Note: the PDK is modified. The flow below ran on IHP SG13G2 with a modified .lib file, in which the cells' delays, pin capacitances and power were randomly rescaled. The results are therefore not those of the original IHP SG13G2. The other PDK files (.lef, .gds, wire RC) are unchanged.

### src/rtl/seq_mult_pkg.sv
// Shared definitions for the sequential add-and-shift multiplier:
// FSM state encodings and the iteration-counter width helper.
package seq_mult_pkg;

    localparam logic [2:0] ST_IDLE  = 3'd0;
    localparam logic [2:0] ST_ADD   = 3'd1;
    localparam logic [2:0] ST_SHIFT = 3'd2;
    localparam logic [2:0] ST_NEG   = 3'd3;
    localparam logic [2:0] ST_DONE  = 3'd4;

    typedef enum logic [2:0] {
        IDLE  = ST_IDLE,
        ADD   = ST_ADD,
        SHIFT = ST_SHIFT,
        NEG   = ST_NEG,
        DONE  = ST_DONE
    } state_e;

    // Counter must hold the value WIDTH_B itself, hence the +1.
    function automatic int unsigned cnt_width(input int unsigned width_b);
        return $clog2(width_b + 1);
    endfunction

endpackage

### src/rtl/seq_mult_abs.sv
// Combinational two's-complement magnitude with sign bit, gated by signed mode.
// The most-negative input maps to 2^(W-1), which is representable unsigned in W bits.
module seq_mult_abs #(
    parameter int unsigned W = 8
) (
    input  logic [W-1:0] i_value,
    input  logic         i_signed_mode,
    output logic [W-1:0] o_mag,
    output logic         o_neg
);

    assign o_neg = i_signed_mode & i_value[W-1];
    assign o_mag = o_neg ? (~i_value + W'(1)) : i_value;

endmodule

### src/rtl/seq_mult_param.sv
// Parametrised sequential add-and-shift multiplier with start/ready/done handshake.
// Operands are multiplied as magnitudes; a final negate applies the sign in signed mode.
// Optional macro SEQ_MULT_EARLY_TERM_EN: leave the shift loop as soon as the remaining
// multiplier is zero (data-dependent latency, identical products).
// All state updates on the falling clock edge.
module seq_mult_param
    import seq_mult_pkg::*;
#(
    parameter int unsigned WIDTH_A = 8,
    parameter int unsigned WIDTH_B = 8,
    parameter int unsigned PW      = WIDTH_A + WIDTH_B
) (
    input  logic               clock,
    input  logic               reset,
    input  logic               start,
    input  logic               signed_mode,
    input  logic [WIDTH_A-1:0] a_in,
    input  logic [WIDTH_B-1:0] b_in,
    output logic [PW-1:0]      r,
    output logic               ready,
    output logic               done
);

    localparam int unsigned CW = cnt_width(WIDTH_B);

    state_e             r_state;
    state_e             w_state_next;
    logic [PW-1:0]      r_a;
    logic [PW-1:0]      r_prod;
    logic [WIDTH_B-1:0] r_b;
    logic [CW-1:0]      r_cnt;
    logic               r_sign;

    logic [WIDTH_A-1:0] w_a_mag;
    logic [WIDTH_B-1:0] w_b_mag;
    logic               w_a_neg;
    logic               w_b_neg;
    logic [WIDTH_B-1:0] w_b_shift;
    logic               w_last;

    seq_mult_abs #(.W(WIDTH_A)) u_abs_a (
        .i_value      (a_in),
        .i_signed_mode(signed_mode),
        .o_mag        (w_a_mag),
        .o_neg        (w_a_neg)
    );

    seq_mult_abs #(.W(WIDTH_B)) u_abs_b (
        .i_value      (b_in),
        .i_signed_mode(signed_mode),
        .o_mag        (w_b_mag),
        .o_neg        (w_b_neg)
    );

    // Multiplier value after this SHIFT, and whether this SHIFT ends the loop.
    always_comb begin
        w_b_shift = r_b >> 1;
`ifdef SEQ_MULT_EARLY_TERM_EN
        w_last    = (r_cnt == CW'(1)) || (w_b_shift == '0);
`else
        w_last    = (r_cnt == CW'(1));
`endif
    end

    // State register.
    always_ff @(negedge clock or negedge reset) begin
        if (!reset) begin
            r_state <= IDLE;
        end else begin
            r_state <= w_state_next;
        end
    end

    // Next-state decode.
    always_comb begin
        w_state_next = r_state;
        case (r_state)
            IDLE: begin
                if (start) begin
                    w_state_next = w_b_mag[0] ? ADD : SHIFT;
                end
            end
            ADD:   w_state_next = SHIFT;
            SHIFT: begin
                if (!w_last) begin
                    w_state_next = w_b_shift[0] ? ADD : SHIFT;
                end else begin
                    // Zero product never gets negated, so -0 cannot appear.
                    w_state_next = (r_sign && (r_prod != '0)) ? NEG : DONE;
                end
            end
            NEG:     w_state_next = DONE;
            DONE:    w_state_next = IDLE;
            default: w_state_next = IDLE;
        endcase
    end

    // Datapath: capture on accepted start, accumulate, shift, sign-correct.
    always_ff @(negedge clock or negedge reset) begin
        if (!reset) begin
            r_a    <= '0;
            r_b    <= '0;
            r_cnt  <= '0;
            r_sign <= 1'b0;
            r_prod <= '0;
        end else begin
            case (r_state)
                IDLE: begin
                    if (start) begin
                        r_a    <= {{WIDTH_B{1'b0}}, w_a_mag};
                        r_b    <= w_b_mag;
                        r_cnt  <= CW'(WIDTH_B);
                        r_sign <= w_a_neg ^ w_b_neg;
                        r_prod <= '0;
                    end
                end
                ADD: r_prod <= r_prod + r_a;
                SHIFT: begin
                    r_a   <= r_a << 1;
                    r_b   <= w_b_shift;
                    r_cnt <= r_cnt - CW'(1);
                end
                NEG:     r_prod <= ~r_prod + PW'(1);
                default: ;
            endcase
        end
    end

    assign r     = r_prod;
    assign ready = (r_state == IDLE);
    assign done  = (r_state == DONE);

endmodule

### config.mk
export PLATFORM = ihp-sg13g2
export DESIGN_NAME = seq_mult_param
export DESIGN_NICKNAME = d
export VERILOG_FILES = /design/src/rtl/seq_mult_pkg.sv /design/src/rtl/seq_mult_abs.sv /design/src/rtl/seq_mult_param.sv
export SDC_FILE = /design/constraint.sdc
export NUM_CORES = 1
export LEC_CHECK = 0
export ABC_AREA = 1
export BUFFER_PORTS_ARGS = -buffer_cell sg13g2_buf_2
export CAP_MARGIN = 20
export CORE_ASPECT_RATIO = 2
export CORE_MARGIN = 20
export CORE_UTILIZATION = 40
export DETAILED_ROUTE_END_ITERATION = 7
export LIB_FILES = /design/modified/sg13g2_stdcell_typ_1p20V_25C.lib
export PLACE_DENSITY = 0.65
export SETUP_SLACK_MARGIN = 0.2
export SLEW_MARGIN = 5
export SYNTH_ARGS = -nofsm -noshare
export SYNTH_HDL_FRONTEND = slang
export SYNTH_SLANG_ARGS = --single-unit
### constraint.sdc
create_clock -name clock -period 3.6 [get_ports clock]
set_input_delay 0.18 -clock clock [delete_from_list [all_inputs] [get_ports clock]]
set_output_delay 0.18 -clock clock [all_outputs]
set_load 0.1 [all_outputs]
### ihp-sg13g2_excerpts/config.mk
# Some lines of ihp-sg13g2/config.mk
# A value set with ?= is a default, which the design's own settings replace.
export DONT_USE_CELLS += \
sg13g2_lgcp_1 \
sg13g2_sighold \
sg13g2_slgcp_1 \
sg13g2_dfrbp_2
export CORE_MARGIN ?= 17.5
export PLACE_DENSITY ?= 0.65
export MIN_ROUTING_LAYER    ?= Metal2
export MAX_ROUTING_LAYER    ?= Metal5
### ihp-sg13g2_excerpts/tech.lef
# Some lines of ihp-sg13g2/lef/sg13g2_tech.lef
LAYER Metal2
  TYPE ROUTING ;
  DIRECTION VERTICAL ;
  PITCH 0.48 ;
  WIDTH 0.20 ;
END Metal2
LAYER Metal3
  TYPE ROUTING ;
  DIRECTION HORIZONTAL ;
  PITCH 0.42 ;
  WIDTH 0.20 ;
END Metal3
LAYER Metal4
  TYPE ROUTING ;
  DIRECTION VERTICAL ;
  PITCH 0.48 ;
  WIDTH 0.20 ;
END Metal4
LAYER Metal5
  TYPE ROUTING ;
  DIRECTION HORIZONTAL ;
  PITCH 0.42 ;
  WIDTH 0.20 ;
END Metal5
# Some lines of ihp-sg13g2/lef/sg13g2_stdcell.lef
SITE CoreSite
  CLASS CORE ;
  SIZE 0.48 BY 3.78 ;
END CoreSite
### ihp-sg13g2_excerpts/setRC.tcl
# Some lines of ihp-sg13g2/setRC.tcl
# Resistance in kohm and capacitance in pF, per um of wire. Final timing uses extracted values instead.
set_layer_rc -layer Metal2 -resistance 2.53519E-03 -capacitance 1.69121E-04
set_layer_rc -layer Metal3 -resistance 1.54329E-03 -capacitance 1.82832E-04
set_layer_rc -layer Metal4 -resistance 6.31424E-04 -capacitance 1.66454E-04
set_layer_rc -layer Metal5 -resistance 6.84051E-04 -capacitance 8.57431E-05
set_wire_rc -signal -resistance 2.07259E-03 -capacitance 1.73072E-04
set_wire_rc -clock -resistance 2.48603E-03 -capacitance 1.44812E-04
### ihp-sg13g2_excerpts/modified/cells.lib
/* modified .lib (not the original values) */
/* Excerpt of the modified library that the flow read. It holds, for a selection of cell families,
   the type with the most instances after synthesis of run 1. The tables are samples, cut to their
   first index points. Other cells, attributes and tables are omitted. */
/* /design/modified/sg13g2_stdcell_typ_1p20V_25C.lib (modified) */
library (sg13g2_stdcell_typ_1p20V_25C) {
  delay_model : table_lookup;
  capacitive_load_unit (1,pf);
  leakage_power_unit : "1pW";
  time_unit : "1ns";
  voltage_unit : "1V";
  nom_voltage : 1.2;
  power_lut_template (POWER_7x7ds1) {
    variable_1 : input_transition_time;
    variable_2 : total_output_net_capacitance;
  }
  lu_table_template (TIMING_DELAY_7x7ds1) {
    variable_1 : input_net_transition;
    variable_2 : total_output_net_capacitance;
  }
  power_lut_template (passive_POWER_7x1ds1) {
    variable_1 : input_transition_time;
  }
  cell (sg13g2_a21oi_1) {
    area : 9.072;
    cell_leakage_power : 175.15;
    pin (Y) {
      direction : "output";
      function : "!((A1*A2)+B1)";
      timing () {
        related_pin : "A1";
        timing_sense : negative_unate;
        timing_type : combinational;
        cell_rise (TIMING_DELAY_7x7ds1) {
          index_1 ("0.0186, 0.0966, 0.174");
          index_2 ("0.001, 0.0234");
          values ( \
            "0.0572304, 0.218018", \
            "0.0886303, 0.257618", \
            "0.105819, 0.290911" \
          );
        }
      }
    }
    pin (A1) {
      direction : "input";
      capacitance : 0.00313448;
      rise_capacitance : 0.00310536;
      fall_capacitance : 0.0031636;
    }
    pin (A2) {
      direction : "input";
      capacitance : 0.00317147;
      rise_capacitance : 0.00321965;
      fall_capacitance : 0.00312329;
    }
    pin (B1) {
      direction : "input";
      capacitance : 0.00299342;
      rise_capacitance : 0.00306675;
      fall_capacitance : 0.0029201;
    }
  }
  cell (sg13g2_and2_1) {
    area : 9.072;
    cell_leakage_power : 140.362;
    pin (X) {
      direction : "output";
      function : "(A*B)";
      timing () {
        related_pin : "A";
        timing_sense : positive_unate;
        timing_type : combinational;
        cell_rise (TIMING_DELAY_7x7ds1) {
          index_1 ("0.0186, 0.0966");
          index_2 ("0.001, 0.0234");
          values ( \
            "0.0941424, 0.191816", \
            "0.139852, 0.238908" \
          );
        }
      }
    }
    pin (A) {
      direction : "input";
      capacitance : 0.00231373;
      rise_capacitance : 0.00231538;
      fall_capacitance : 0.00231207;
    }
    pin (B) {
      direction : "input";
      capacitance : 0.00230787;
      rise_capacitance : 0.00235644;
      fall_capacitance : 0.00225929;
    }
  }
  cell (sg13g2_buf_1) {
    area : 7.2576;
    cell_leakage_power : 130.174;
    pin (X) {
      direction : "output";
      function : "A";
      timing () {
        related_pin : "A";
        timing_sense : positive_unate;
        timing_type : combinational;
        cell_rise (TIMING_DELAY_7x7ds1) {
          index_1 ("0.0186, 0.0966");
          index_2 ("0.001, 0.0234, 0.039");
          values ( \
            "0.0656052, 0.152216, 0.209736", \
            "0.109526, 0.196981, 0.254595" \
          );
        }
      }
    }
    pin (A) {
      direction : "input";
      capacitance : 0.00205968;
      rise_capacitance : 0.00208638;
      fall_capacitance : 0.00203299;
    }
  }
  cell (sg13g2_dfrbpq_1) {
    area : 48.9888;
    cell_leakage_power : 658.566;
    pin (Q) {
      direction : "output";
      function : "IQ";
      timing () {
        related_pin : "CLK";
        timing_sense : non_unate;
        timing_type : rising_edge;
        cell_rise (TIMING_DELAY_7x7ds1) {
          index_1 ("0.0186, 0.0966, 0.174");
          index_2 ("0.001, 0.0234, 0.039");
          values ( \
            "0.178196, 0.252574, 0.301954", \
            "0.221027, 0.29606, 0.345573", \
            "0.250289, 0.325185, 0.374685" \
          );
        }
      }
    }
    pin (CLK) {
      direction : "input";
      capacitance : 0.00312974;
      rise_capacitance : 0.00335537;
      fall_capacitance : 0.0028665;
      internal_power () {
        rise_power (passive_POWER_7x1ds1) {
          index_1 ("0.0186, 0.0966, 0.174");
          values ( \
            "0.0184482, 0.017803, 0.0178471" \
          );
        }
      }
    }
    pin (D) {
      direction : "input";
      capacitance : 0.00160417;
      rise_capacitance : 0.00159277;
      fall_capacitance : 0.00161558;
    }
    pin (RESET_B) {
      direction : "input";
      capacitance : 0.00574793;
      rise_capacitance : 0.00575915;
      fall_capacitance : 0.00573857;
    }
    ff (IQ,IQN) {
      clear : "RESET_B'";
      clocked_on : "CLK";
      next_state : "D";
    }
  }
  cell (sg13g2_inv_1) {
    area : 5.4432;
    cell_leakage_power : 69.9336;
    pin (Y) {
      direction : "output";
      function : "!(A)";
      timing () {
        related_pin : "A";
        timing_sense : negative_unate;
        timing_type : combinational;
        cell_rise (TIMING_DELAY_7x7ds1) {
          index_1 ("0.0186, 0.0966");
          index_2 ("0.001, 0.0234, 0.039");
          values ( \
            "0.027968, 0.11546, 0.174266", \
            "0.0541734, 0.173235, 0.234385" \
          );
        }
      }
    }
    pin (A) {
      direction : "input";
      capacitance : 0.00309685;
      rise_capacitance : 0.00315274;
      fall_capacitance : 0.00304097;
    }
  }
  cell (sg13g2_nand2_1) {
    area : 7.2576;
    cell_leakage_power : 81.2456;
    pin (Y) {
      direction : "output";
      function : "!(A*B)";
      timing () {
        related_pin : "A";
        timing_sense : negative_unate;
        timing_type : combinational;
        cell_rise (TIMING_DELAY_7x7ds1) {
          index_1 ("0.0186, 0.0966");
          index_2 ("0.001, 0.0234");
          values ( \
            "0.0349857, 0.133765", \
            "0.0673066, 0.19945" \
          );
        }
      }
      internal_power () {
        related_pin : "B";
        rise_power (POWER_7x7ds1) {
          index_1 ("0.0186, 0.0966");
          index_2 ("0.001, 0.0234, 0.039");
          values ( \
            "0.00283886, 0.00305358, 0.00301766", \
            "0.00261685, 0.00285547, 0.00286303" \
          );
        }
      }
    }
    pin (A) {
      direction : "input";
      capacitance : 0.00314566;
      rise_capacitance : 0.00319113;
      fall_capacitance : 0.0031002;
    }
    pin (B) {
      direction : "input";
      capacitance : 0.00324615;
      rise_capacitance : 0.00337467;
      fall_capacitance : 0.00311762;
    }
  }
  cell (sg13g2_nor2_1) {
    area : 7.2576;
    cell_leakage_power : 149.262;
    pin (Y) {
      direction : "output";
      function : "!(A+B)";
      timing () {
        related_pin : "A";
        timing_sense : negative_unate;
        timing_type : combinational;
        cell_rise (TIMING_DELAY_7x7ds1) {
          index_1 ("0.0186, 0.0966, 0.174");
          index_2 ("0.001, 0.0234");
          values ( \
            "0.0696335, 0.287042", \
            "0.108914, 0.338706", \
            "0.130257, 0.383785" \
          );
        }
      }
    }
    pin (A) {
      direction : "input";
      capacitance : 0.00264539;
      rise_capacitance : 0.0026206;
      fall_capacitance : 0.00267019;
    }
    pin (B) {
      direction : "input";
      capacitance : 0.00253958;
      rise_capacitance : 0.00260371;
      fall_capacitance : 0.00247545;
    }
  }
  cell (sg13g2_o21ai_1) {
    area : 9.072;
    cell_leakage_power : 164.632;
    pin (Y) {
      direction : "output";
      function : "!((A1+A2)*B1)";
      timing () {
        related_pin : "A1";
        timing_sense : negative_unate;
        timing_type : combinational;
        cell_rise (TIMING_DELAY_7x7ds1) {
          index_1 ("0.0186, 0.0966, 0.174");
          index_2 ("0.001, 0.0234");
          values ( \
            "0.078873, 0.26388", \
            "0.112511, 0.302118", \
            "0.134383, 0.334843" \
          );
        }
      }
      internal_power () {
        related_pin : "B1";
        rise_power (POWER_7x7ds1) {
          index_1 ("0.0186, 0.0966, 0.174");
          index_2 ("0.001, 0.0234, 0.039");
          values ( \
            "0.00220946, 0.00287948, 0.00286953", \
            "0.00200937, 0.00257155, 0.00262239", \
            "0.00220282, 0.00238282, 0.00256072" \
          );
        }
      }
    }
    pin (A1) {
      direction : "input";
      capacitance : 0.003911;
      rise_capacitance : 0.00401845;
      fall_capacitance : 0.00380355;
    }
    pin (A2) {
      direction : "input";
      capacitance : 0.0038751;
      rise_capacitance : 0.00409195;
      fall_capacitance : 0.00365825;
    }
    pin (B1) {
      direction : "input";
      capacitance : 0.00372317;
      rise_capacitance : 0.00382756;
      fall_capacitance : 0.00361878;
    }
  }
  cell (sg13g2_xnor2_1) {
    area : 14.5152;
    cell_leakage_power : 260.988;
    pin (Y) {
      direction : "output";
      function : "!(A^B)";
      timing () {
        related_pin : "A";
        timing_sense : non_unate;
        timing_type : combinational;
        cell_rise (TIMING_DELAY_7x7ds1) {
          index_1 ("0.0186, 0.0966, 0.174");
          index_2 ("0.001, 0.0234, 0.039");
          values ( \
            "0.108248, 0.370966, 0.549931", \
            "0.163056, 0.43498, 0.614669", \
            "0.197104, 0.49027, 0.671512" \
          );
        }
      }
    }
    pin (A) {
      direction : "input";
      capacitance : 0.00697102;
      rise_capacitance : 0.00701218;
      fall_capacitance : 0.00692986;
    }
    pin (B) {
      direction : "input";
      capacitance : 0.0063095;
      rise_capacitance : 0.00633592;
      fall_capacitance : 0.00628309;
    }
  }
}
# results with the modified .lib
Word-level counts from Yosys, hierarchy flattened. Cells that the tools add are included.

Word-level logic and storage cells: 47. Flip-flop bits (word level): 48. Bits of input ports: 20.

Reduce and logical (&&, ||, !) cells: 8. Equal/unequal tests: 6. Muxes and demuxes: 16. Add/sub/neg operators: 5. Bitwise gates (word level): 6.

Operators by type and width (number): one-hot mux 16 bit (3 select lines) (1); two-way mux 16 bit (2); one-hot mux 16 bit (2 select lines) (1); two-way mux 8 bit (3); adder 16 x 1 -> 16 bit (second input constant) (1); adder 16 bit (1); adder 8 x 1 -> 8 bit (second input constant) (2); inverter 16 bit (1); inverter 8 bit (2); one-hot mux 8 bit (2 select lines) (1); nonzero test 16 bit (1); one-hot mux 3 bit (4 select lines) (1); two-way mux 3 bit (3); one-hot mux 4 bit (2 select lines) (1); == test 3 x 2 -> 1 bit (second input constant) (2); AND reduction 2 bit (3); == test 4 x 1 -> 1 bit (second input constant) (1); two-way mux 2 bit (2); two-way mux 4 bit (1); subtractor 4 x 1 -> 4 bit (second input constant) (1); == test 3 x 1 -> 1 bit (second input constant) (1); == test 3 bit (second input constant) (1); logical NOT 3 bit (1); nonzero test 3 bit (1); 5 further kinds (6).

Longest topological paths before layout. Gate-level depths: netlist of run 1.

Word-level depth: 6. Gate-level depth with buffers: 27.

By module. A second synthesis of run 1 with hierarchy kept.

Cell total of the unflattened synthesis: 459. Area, all modules: 5729.7 um^2.

By module, submodules not included: seq_mult_param (instances 1, cells an instance 397, area an instance 5192.6 um^2); seq_mult_abs (instances 2, cells an instance 31, area an instance 268.5 um^2).

The excerpt's cells in the synthesized netlist of run 1.
Instances and area: nand2_1 (number 84, area 609.6 um^2); o21ai_1 (number 61, area 553.4 um^2); inv_1 (number 48, area 261.3 um^2); dfrbpq_1 (number 47, area 2302.5 um^2); a21oi_1 (number 44, area 399.2 um^2); nor2_1 (number 43, area 312.1 um^2); buf_1 (number 10, area 72.6 um^2); xnor2_1 (number 9, area 130.6 um^2); and2_1 (number 5, area 45.4 um^2); types not in the excerpt (15) (number 92, area 916.0 um^2); total (number 443, area 5602.6 um^2).

# results with the modified .lib
==> out/results.ini, run 1 <==
[floorplan]
start_util=0.413
die_area_mm2=0.0256
rows=43
die_height_um=207
ios=38
nWellTaps=0
die_x_um=124
core_area_mm2=0.0136

[grt]
grt_first_pass_wirelength_um=18700
antenna_found_initial=0
grt_pass1_vias=2848
overflow=0
grt_max_degree=9
grt_usage=0.0658

[cells_and_area]
nets=641
area_growth_pct=27.5
drive_gt1_frac=0.147
final_area_mm2=0.00715
fillers=851
n_antenna_cell=0
fin_util=0.526
fin_cells=620

[timing]
fin_skew_ns=0.0136
holdWs_ns=0.372
drv_fanout=0
period_minus_slack_ns=3.54
worst_pin_slew_ns=0.989
finalSetupViolations=0
fmax_ghz=0.283
post-route-period-util=0.983
maxSlewHeadroom=0.605
rsz0062_at_grt=yes
hold_violations=0
setup-tns-final_ns=0
slew_violations=0

[clock_tree]
clock_latency_ns=0.30
path_clk_slew_ns=0.05
cts_tree=built
cts_buffers=9
clkSinkCount=47
cts.path.max_buffers=2
cts-htree-levels=3
cts_hold_buf=0
root_buffer=buf_8

[logic_synthesis]
synth_top_cells_by_count=nand2_1 (84), o21ai_1 (61), inv_1 (48)
ys_ff_latch=47
synth_area_mm2=0.00560
synth.most_common_cell=nand2_1
syn_avg_cell_area_um2=12.6
syn_nets=463
synth.yosys.seq_area_share=0.411
synth_warnings=1
synthFlopType=dfrbpq_1
yosysTopAreaCell=dfrbpq_1
synth_area_leaders=dfrbpq_1 (41%), nand2_1 (11%), o21ai_1 (9.9%)
synth_cells=443
synth_cell_types=24
synth_top_area_frac=0.411

[placed_design]
dpl.hpwl_um=9150
io_buffers=37
dp.cells=496
dpl_cell_area_mm2=0.00613
gp_congestion=0.513

[worst_setup_path]
crit_type=reg2reg
end_kind=flip-flop
critical-path-max-stage-delay_ns=0.24
worstSetupStartpointType=flip-flop
worst_ep_arrival_time_ns=5.48
cp_slowest_cell=dfrbpq_2
cpMostUsedCell=buf_1
worst_ep_required_time_ns=5.54
cp_max_fo=5

[pwr]
p_leak_nw=551
power_density_mw_per_mm2=515
clockPowerShare=0.121
p_switching_mw=1.23
p_seq_frac=0.489
ir_drop_mv=6.47
internal-power_mw=2.45
power_frac_comb=0.390
sw_frac_of_total=0.334

[route]
dr_total_vias=3422
via_per_inst=5.52
drt-total-wl_um=13000
ant_nets=0
detail_route.first_pass.iterations=4
wire_per_inst_um=21.0
drt_iter0_markers=266
drc=0

[hold_path]
min_path_type=reg2reg

[outcome]
outcome=complete, no violations

[run]
cap_violations=0

what timing repair did:
item / 4_1_cts / 5_1_grt
pin swaps: 3 / 12
setup buffers: 6 / 62
hold endpoints to repair: 0 / 0
endpoints found under the setup margin: 3 / 7
resized for setup: 1 / 9
final timing paths:
kind                       startpoint       to  slack (ns)  cells past startpoint
max in group asynchronous       reset    r[10]        1.03                      3
min                            r_sign   r_sign        0.37                      2
min reg2reg                    r_sign   r_sign        0.37                      2
max                              r[0]     r[1]        0.06                     31
min in group asynchronous       reset  r_a[14]        1.96                      1
max reg2reg                      r[0]     r[1]        0.06                     31
power by group through the flow:
stage / registers [mW] / clock network (mW) / logic (mW)
2_1_floorplan: 1.99 / 0.0641 / 0.769
3_3_place_gp: 1.81 / 0.0641 / 1.24
3_5_place_dp: 1.82 / 0.0641 / 1.26
4_1_cts: 1.81 / 0.447 / 1.28
5_1_grt: 1.82 / 0.494 / 1.57
6_report: 1.80 / 0.444 / 1.44
area by class of cell:
type | count | area [µm²] | share of cell area
clock buffer | 9 | 212 | 0.0297
inverter | 56 | 323 | 0.0452
sequential | 47 | 2310 | 0.323
clock inverter | 48 | 261 | 0.0366
multi-input combinational | 329 | 2960 | 0.414
timing repair buffer | 131 | 1090 | 0.152
kinds of logic after synthesis:
group / Yosys count / synth area share
AND/OR/NAND/NOR: 200 / 0.291
AO/OA/AOI/OAI: 117 / 0.196
buffers and inverters: 67 / 0.0712
flip-flops: 47 / 0.411
XOR/XNOR: 12 / 0.0311
cells in the final DEF (no fill, tap or decap), types with 6 or more instances in the layout:
cell and n:
inv_2 10, buf_8 13, buf_2 38, nor2b_1 6, nand3_1 25, dfrbpq_1 44
buf_1 89, nor2_1 41, a21oi_2 7, xnor2_1 9, inv_1 94, a22oi_1 6
o21ai_1 61, nor2_2 15, nand2b_1 10, nand2_1 83, a21oi_1 38
per-stage QoR:
| stage | power, mW | worst slack, ns |
|---|---|---|
| 6_report | 3.68 | 0.0613 |
| 3_5_place_dp | 3.14 | 0.0889 |
| 2_1_floorplan | 2.82 | 0.190 |
| 5_1_grt | 3.89 | -0.207 |
| 3_3_place_gp | 3.12 | 0.105 |
| 4_1_cts | 3.54 | 0.167 |
sequential cells by signal (all words and copies together) (netlist names):
name     cells
r           16
r_a         16
r_b          7
r_cnt        4
r_state      3
r_sign       1
worst max-delay path, delay by kind of cell (launching register included):
family | cells | cell delay (ns)
buffers and inverters | 28 | 2.70
flip-flops | 1 | 0.24
AND/OR/NAND/NOR | 3 | 0.46
layer usage:
metal   up-vias  GRT usage  routed length (µm)
Metal1     1835          -                   -
Metal2     1442      0.209                7390
Metal3      143     0.0739                4350
Metal4        2          0                1280
Metal5        -          0                   2
No activity file was read; power rests on OpenSTA's default activity.
==> run 2, diff against run 1 <==
--- a/config.mk
+++ b/config.mk
@@ -7,7 +7,7 @@
 export LEC_CHECK = 0
 export ABC_AREA = 1
 export BUFFER_PORTS_ARGS = -buffer_cell sg13g2_buf_2
-export CAP_MARGIN = 20
+export CAP_MARGIN = 40
 export CORE_ASPECT_RATIO = 2
 export CORE_MARGIN = 20
 export CORE_UTILIZATION = 40
==> constraint.sdc (replaced) <==
create_clock -name clock -period 3.6 [get_ports clock]
set_input_delay 0.54 -clock clock [delete_from_list [all_inputs] [get_ports clock]]
set_output_delay 0.54 -clock clock [all_outputs]
set_load 0.1 [all_outputs]
# results with the modified .lib
==> out/results.ini, run 2 (synthesis gave the netlist of run 1 again) <==
[outcome]
outcome=complete, no violations

[cells_and_area]
fillers=850
final_area_mm2=0.00727
n_antenna_cell=0
drive_gt1_frac=0.186
area_growth_pct=29.8
layout_commonest_cell=inv_1
nets=635
layout_common_cells=inv_1 (92), buf_1 (79), nand2_1 (78)

[floorplan]
die_height_um=207
die_area_mm2=0.0256
start_util=0.413
rows=43
core_area_mm2=0.0136
nWellTaps=0
ios=38
die_x_um=124

[worst_setup_path]
cpMostUsedCell=buf_1
end_kind=flip-flop
critical-path-max-stage-delay_ns=0.24
rr_endpoint=r[5]
r2r_cells=31
cp-startpoint=r[0]
r2r_slack_ns=0.07
regToRegStartpoint=r[0]
worst_ep_arrival_time_ns=5.45
worst_ep_required_time_ns=5.52
worstSetupStartpointType=flip-flop
crit_path_end=r[5]
cp_max_fo=6
cp_slowest_cell=dfrbpq_2
crit_type=reg2reg

[route]
drt-total-wl_um=12900
drt_iter0_markers=248
ant_nets=0
via_per_inst=5.59
wl_metal2_um=7690
dr_total_vias=3430
detail_route.first_pass.iterations=5
wire_per_inst_um=21.0
dr_wl_metal3_um=4320
wl_metal4_um=897
drc=0

[placed_design]
io_buffers=37
dpl_cell_area_mm2=0.00628
dpl.hpwl_um=9490
gp_congestion=0.512
preCtsSetupSlack_ns=-0.0830

[pwr]
power_density_mw_per_mm2=508
power_frac_comb=0.390
ir_drop_mv=5.16
p_seq_frac=0.490
clockPowerShare=0.120
sw_frac_of_total=0.337
p_leak_nw=544
internal-power_mw=2.45
p_switching_mw=1.24
power_mw=3.70

[hold_path]
min_path_type=reg2reg
hold_depth=2

[timing]
slew_violations=0
setup_ws_ns=0.0703
rsz0062_at_grt=yes
maxSlewHeadroom=0.647
period_minus_slack_ns=3.53
finalSetupViolations=0
drv_fanout=0
fin_skew_ns=0.0161
fmax_ghz=0.283
post-route-period-util=0.980
worst_pin_slew_ns=0.884
hold_violations=0
setup-tns-final_ns=0

[grt]
grt_max_degree=9
antenna_found_initial=0
grt_usage=0.0661
overflow=0
grt_pass1_vias=3063
grt_first_pass_wirelength_um=19200

[clock_tree]
cts-htree-levels=3
root_buffer=buf_8
clock_latency_ns=0.30
cts_tree=built
path_clk_slew_ns=0.04
cts_hold_buf=0
cts.path.max_buffers=2
cts_buffers=9
clkSinkCount=47

[run]
cap_violations=0

[run 2: area by class of cell]
cell class | instances | area [µm²] | share of cell area
clock buffers | 9 | 212 | 0.0292
clock inverters | 48 | 261 | 0.0359
inverters | 56 | 330 | 0.0454
multi-input cells | 329 | 3010 | 0.414
flip-flops and latches | 47 | 2310 | 0.318
repair buffers | 125 | 1140 | 0.157
[run 2: what timing repair did]
item                                    in CTS  in global routing
setup buffers                                6                 38
endpoints found under the setup margin       6                 14
hold endpoints to repair                     0                  0
gates resized for setup                      4                 27
pin swaps                                    5                 23
[run 2: power by group through the flow]
stage | Combinational [mW] | Sequential (mW) | Clock [mW]
floorplan | 0.783 | 1.99 | 0.0641
global placement | 1.25 | 1.81 | 0.0641
detailed placement | 1.27 | 1.82 | 0.0641
CTS | 1.31 | 1.81 | 0.443
global route | 1.57 | 1.83 | 0.491
finish | 1.44 | 1.81 | 0.442
[run 2: layer usage]
| layer | global-route usage | up-vias | part of all wire |
|---|---|---|---|
| Metal3 | 0.0765 | 134 | 0.33 |
| Metal4 | 0 | 0 | 0.069 |
| Metal2 | 0.207 | 1468 | 0.60 |
| Metal5 | 0 | - | 0 |
| Metal1 | - | 1828 | - |
[run 2: per-stage QoR]
stage / util / hold WS, ns / std cells
after floorplan: - / 0.338 / 443
after CTS: 0.502 / 0.378 / 576
after global routing: 0.536 / 0.400 / 614
after detailed placement: 0.462 / 0.362 / 514
after global placement: 0.462 / 0.359 / 514
final: 0.536 / 0.374 / 614
[run 2: worst min-delay path by stage]
stage | slack [ns] | endpoint | start
after floorplan | 0.34 | r_sign | r_sign
after global placement | 0.36 | r_sign | r_sign
after detailed placement | 0.36 | r_sign | r_sign
after CTS | 0.38 | r_sign | r_sign
after global routing | 0.40 | r_sign | r_sign
final | 0.37 | r_b[2] | r_b[2]
[run 2: critical path, delay by kind of cell (launching register included)]
family / cells / cell delay (ns)
buffers and inverters: 24 / 2.25
AND/OR/NAND/NOR: 7 / 0.87
flip-flops: 1 / 0.24
==> run 3, diff against run 2 <==
--- a/config.mk
+++ b/config.mk
@@ -5,15 +5,14 @@
 export SDC_FILE = /design/constraint.sdc
 export NUM_CORES = 1
 export LEC_CHECK = 0
-export ABC_AREA = 1
 export BUFFER_PORTS_ARGS = -buffer_cell sg13g2_buf_2
-export CAP_MARGIN = 40
+export CAP_MARGIN = 0
 export CORE_ASPECT_RATIO = 2
 export CORE_MARGIN = 20
 export CORE_UTILIZATION = 40
 export DETAILED_ROUTE_END_ITERATION = 7
 export LIB_FILES = /design/modified/sg13g2_stdcell_typ_1p20V_25C.lib
-export PLACE_DENSITY = 0.65
+export PLACE_DENSITY = 0.64
 export SETUP_SLACK_MARGIN = 0.2
 export SLEW_MARGIN = 5
 export SYNTH_ARGS = -nofsm -noshare
# results with the modified .lib
==> out/results.ini, run 3 <==
[timing]
hold_violations=0
finalSetupViolations=4
setup-tns-final_ns=-0.399
rsz0062_at_grt=yes
maxSlewHeadroom=0.782
fin_skew_ns=0.0214
setup_ws_ns=-0.146
slew_violations=0
worst_pin_slew_ns=0.547
drv_fanout=0

[cells_and_area]
layout_commonest_cell=buf_1
layout_common_cells=buf_1 (98), inv_1 (71), o21ai_1 (60)
n_antenna_cell=0
fillers=954
area_growth_pct=21.8
nets=628
drive_gt1_frac=0.147

[logic_synthesis]
synth_cells=451
synth_top_area_frac=0.366
synth.most_common_cell=o21ai_1
synth_warnings=1
syn_nets=471
synth_cell_types=31
synthFlopType=dfrbpq_1
synth_top_cells_by_count=o21ai_1 (60), nor2_1 (50), dfrbpq_1 (47)
synth_area_mm2=0.00630
ys_ff_latch=47
yosysTopAreaCell=dfrbpq_1
synth_area_leaders=dfrbpq_1 (37%), o21ai_1 (8.6%), xnor2_1 (6.7%)
syn_avg_cell_area_um2=14.0
synth.yosys.seq_area_share=0.366

[worst_setup_path]
cp_max_fo=2
r2r_cells=30
cp-startpoint=a_in[0]
crit_type=in2reg
worstSetupStartpointType=primary input
regToRegStartpoint=r_state[1]
crit_path_end=r_a[6]
rr_endpoint=r_a[0]
worst_ep_required_time_ns=1.94
end_kind=flip-flop
worst_ep_arrival_time_ns=2.09
r2r_slack_ns=0.25

[clock_tree]
cts-htree-levels=3
cts_hold_buf=0
clkSinkCount=47
cts.path.max_buffers=2
root_buffer=buf_8
cts_buffers=9
cts_tree=built
path_clk_slew_ns=0.04
clock_latency_ns=0.31

[route]
wire_per_inst_um=21.8
drt-total-wl_um=13200
drt_iter0_markers=235
wl_metal2_um=7510
dr_total_vias=3551
ant_nets=0
via_per_inst=5.85
dr_wl_metal3_um=4510
top_layer=Metal4
detail_route.first_pass.iterations=4
wl_metal4_um=1200
drc=0

[outcome]
violations=negative setup slack
outcome=finished, violations left

[floorplan]
core_area_mm2=0.0154
rows=46
ios=38
nWellTaps=0
start_util=0.410
die_height_um=217
die_area_mm2=0.0280
die_x_um=129

[grt]
grt_first_pass_wirelength_um=20600
overflow=0
grt_max_degree=9
grt_usage=0.0659
grt_pass1_vias=3232
antenna_found_initial=0

[hold_path]
min_path_type=reg2reg
hold_depth=2

[pwr]
power_density_mw_per_mm2=499
ir_drop_mv=7.49
clockPowerShare=0.117
p_seq_frac=0.473
p_leak_nw=671
power_mw=3.83
power_frac_comb=0.410
sw_frac_of_total=0.327
p_switching_mw=1.25
internal-power_mw=2.58

[placed_design]
dpl.hpwl_um=9600
gp_congestion=0.523
io_buffers=37

[run]
cap_violations=0

==> run 3: cell count changes in the layout (fill, tap and decap cells not counted), moves of 16 or more <==
cell	before	now
a22oi_1	6	24
a21oi_1	38	22
buf_1	79	98
xnor2_1	9	29
nand2_1	78	42
inv_1	92	71
==> run 3: worst min path at each step <==
stage               startpoint      to  slack (ns)
floorplan               r_b[3]  r_b[3]        0.33
detailed placement      r_b[2]  r_b[2]        0.35
global route            r_b[2]  r_b[2]        0.40
CTS                     r_b[2]  r_b[2]        0.37
finish                  r_b[2]  r_b[2]        0.36
global placement        r_b[4]  r_b[4]        0.35
==> run 3: worst max-delay path, stage by stage <==
cell and delay, ns:
buf_16 0.07, nor3_2 0.16, nor2b_2 0.24, nor2b_2 0.22, nand2b_1 0.15, nor2b_2 0.20
xnor2_1 0.19, nor2_1 0.11, a21oi_1 0.07, o21ai_1 0.13
==> run 3: power by group through the flow <==
stage | clock network, mW | registers [mW] | logic [mW]
5_1_grt | 0.493 | 1.84 | 1.70
6_report | 0.447 | 1.81 | 1.57
3_5_place_dp | 0.0641 | 1.83 | 1.38
2_1_floorplan | 0.0641 | 1.94 | 1.10
3_3_place_gp | 0.0641 | 1.83 | 1.36
4_1_cts | 0.446 | 1.82 | 1.48
==> run 3: area by class of cell <==
type                    count  area, µm²  share of cell area
clock inverters            48        261              0.0341
flip-flops and latches     47       2310               0.301
inverters                  24        136              0.0177
repair buffers            148       1430               0.186
clock buffers               9        212              0.0277
multi-input cells         331       3330               0.434
==> run 3: what timing repair did <==
action,in CTS,in global routing
gates resized for setup,15,18
setup endpoints to repair,7,22
pin swaps,16,19
endpoints found under the hold margin,0,0
setup buffers,36,13
==> run 3: per-stage QoR <==
step           worst slack [ns]  instance area, µm²  hold WS [ns]   util  cells
2_1_floorplan            -0.247                6400         0.330      -    451
3_3_place_gp             -0.397                6570         0.346  0.428    502
3_5_place_dp             -0.443                6570         0.353  0.428    502
5_1_grt                  -0.196                7670         0.398  0.500    607
6_report                 -0.146                7670         0.363  0.500    607
4_1_cts                 -0.0644                7440         0.366  0.485    594
==> run 3: logic make-up after synthesis <==
group / count (synthesis) / share of synthesized area
xor gates and xnor gates: 42 / 0.0968
buffers and inverters: 73 / 0.122
DFF: 47 / 0.366
muxes: 2 / 0.00576
and+or+nand+nor: 171 / 0.229
AOI/OAI and AO/OA: 116 / 0.181
==> run 3: routing by layer <==
metal / track usage / vias up
Metal4: 0.00663 / 0
Metal1: - / 1859
Metal3: 0.0787 / 141
Metal5: 0 / -
Metal2: 0.190 / 1551
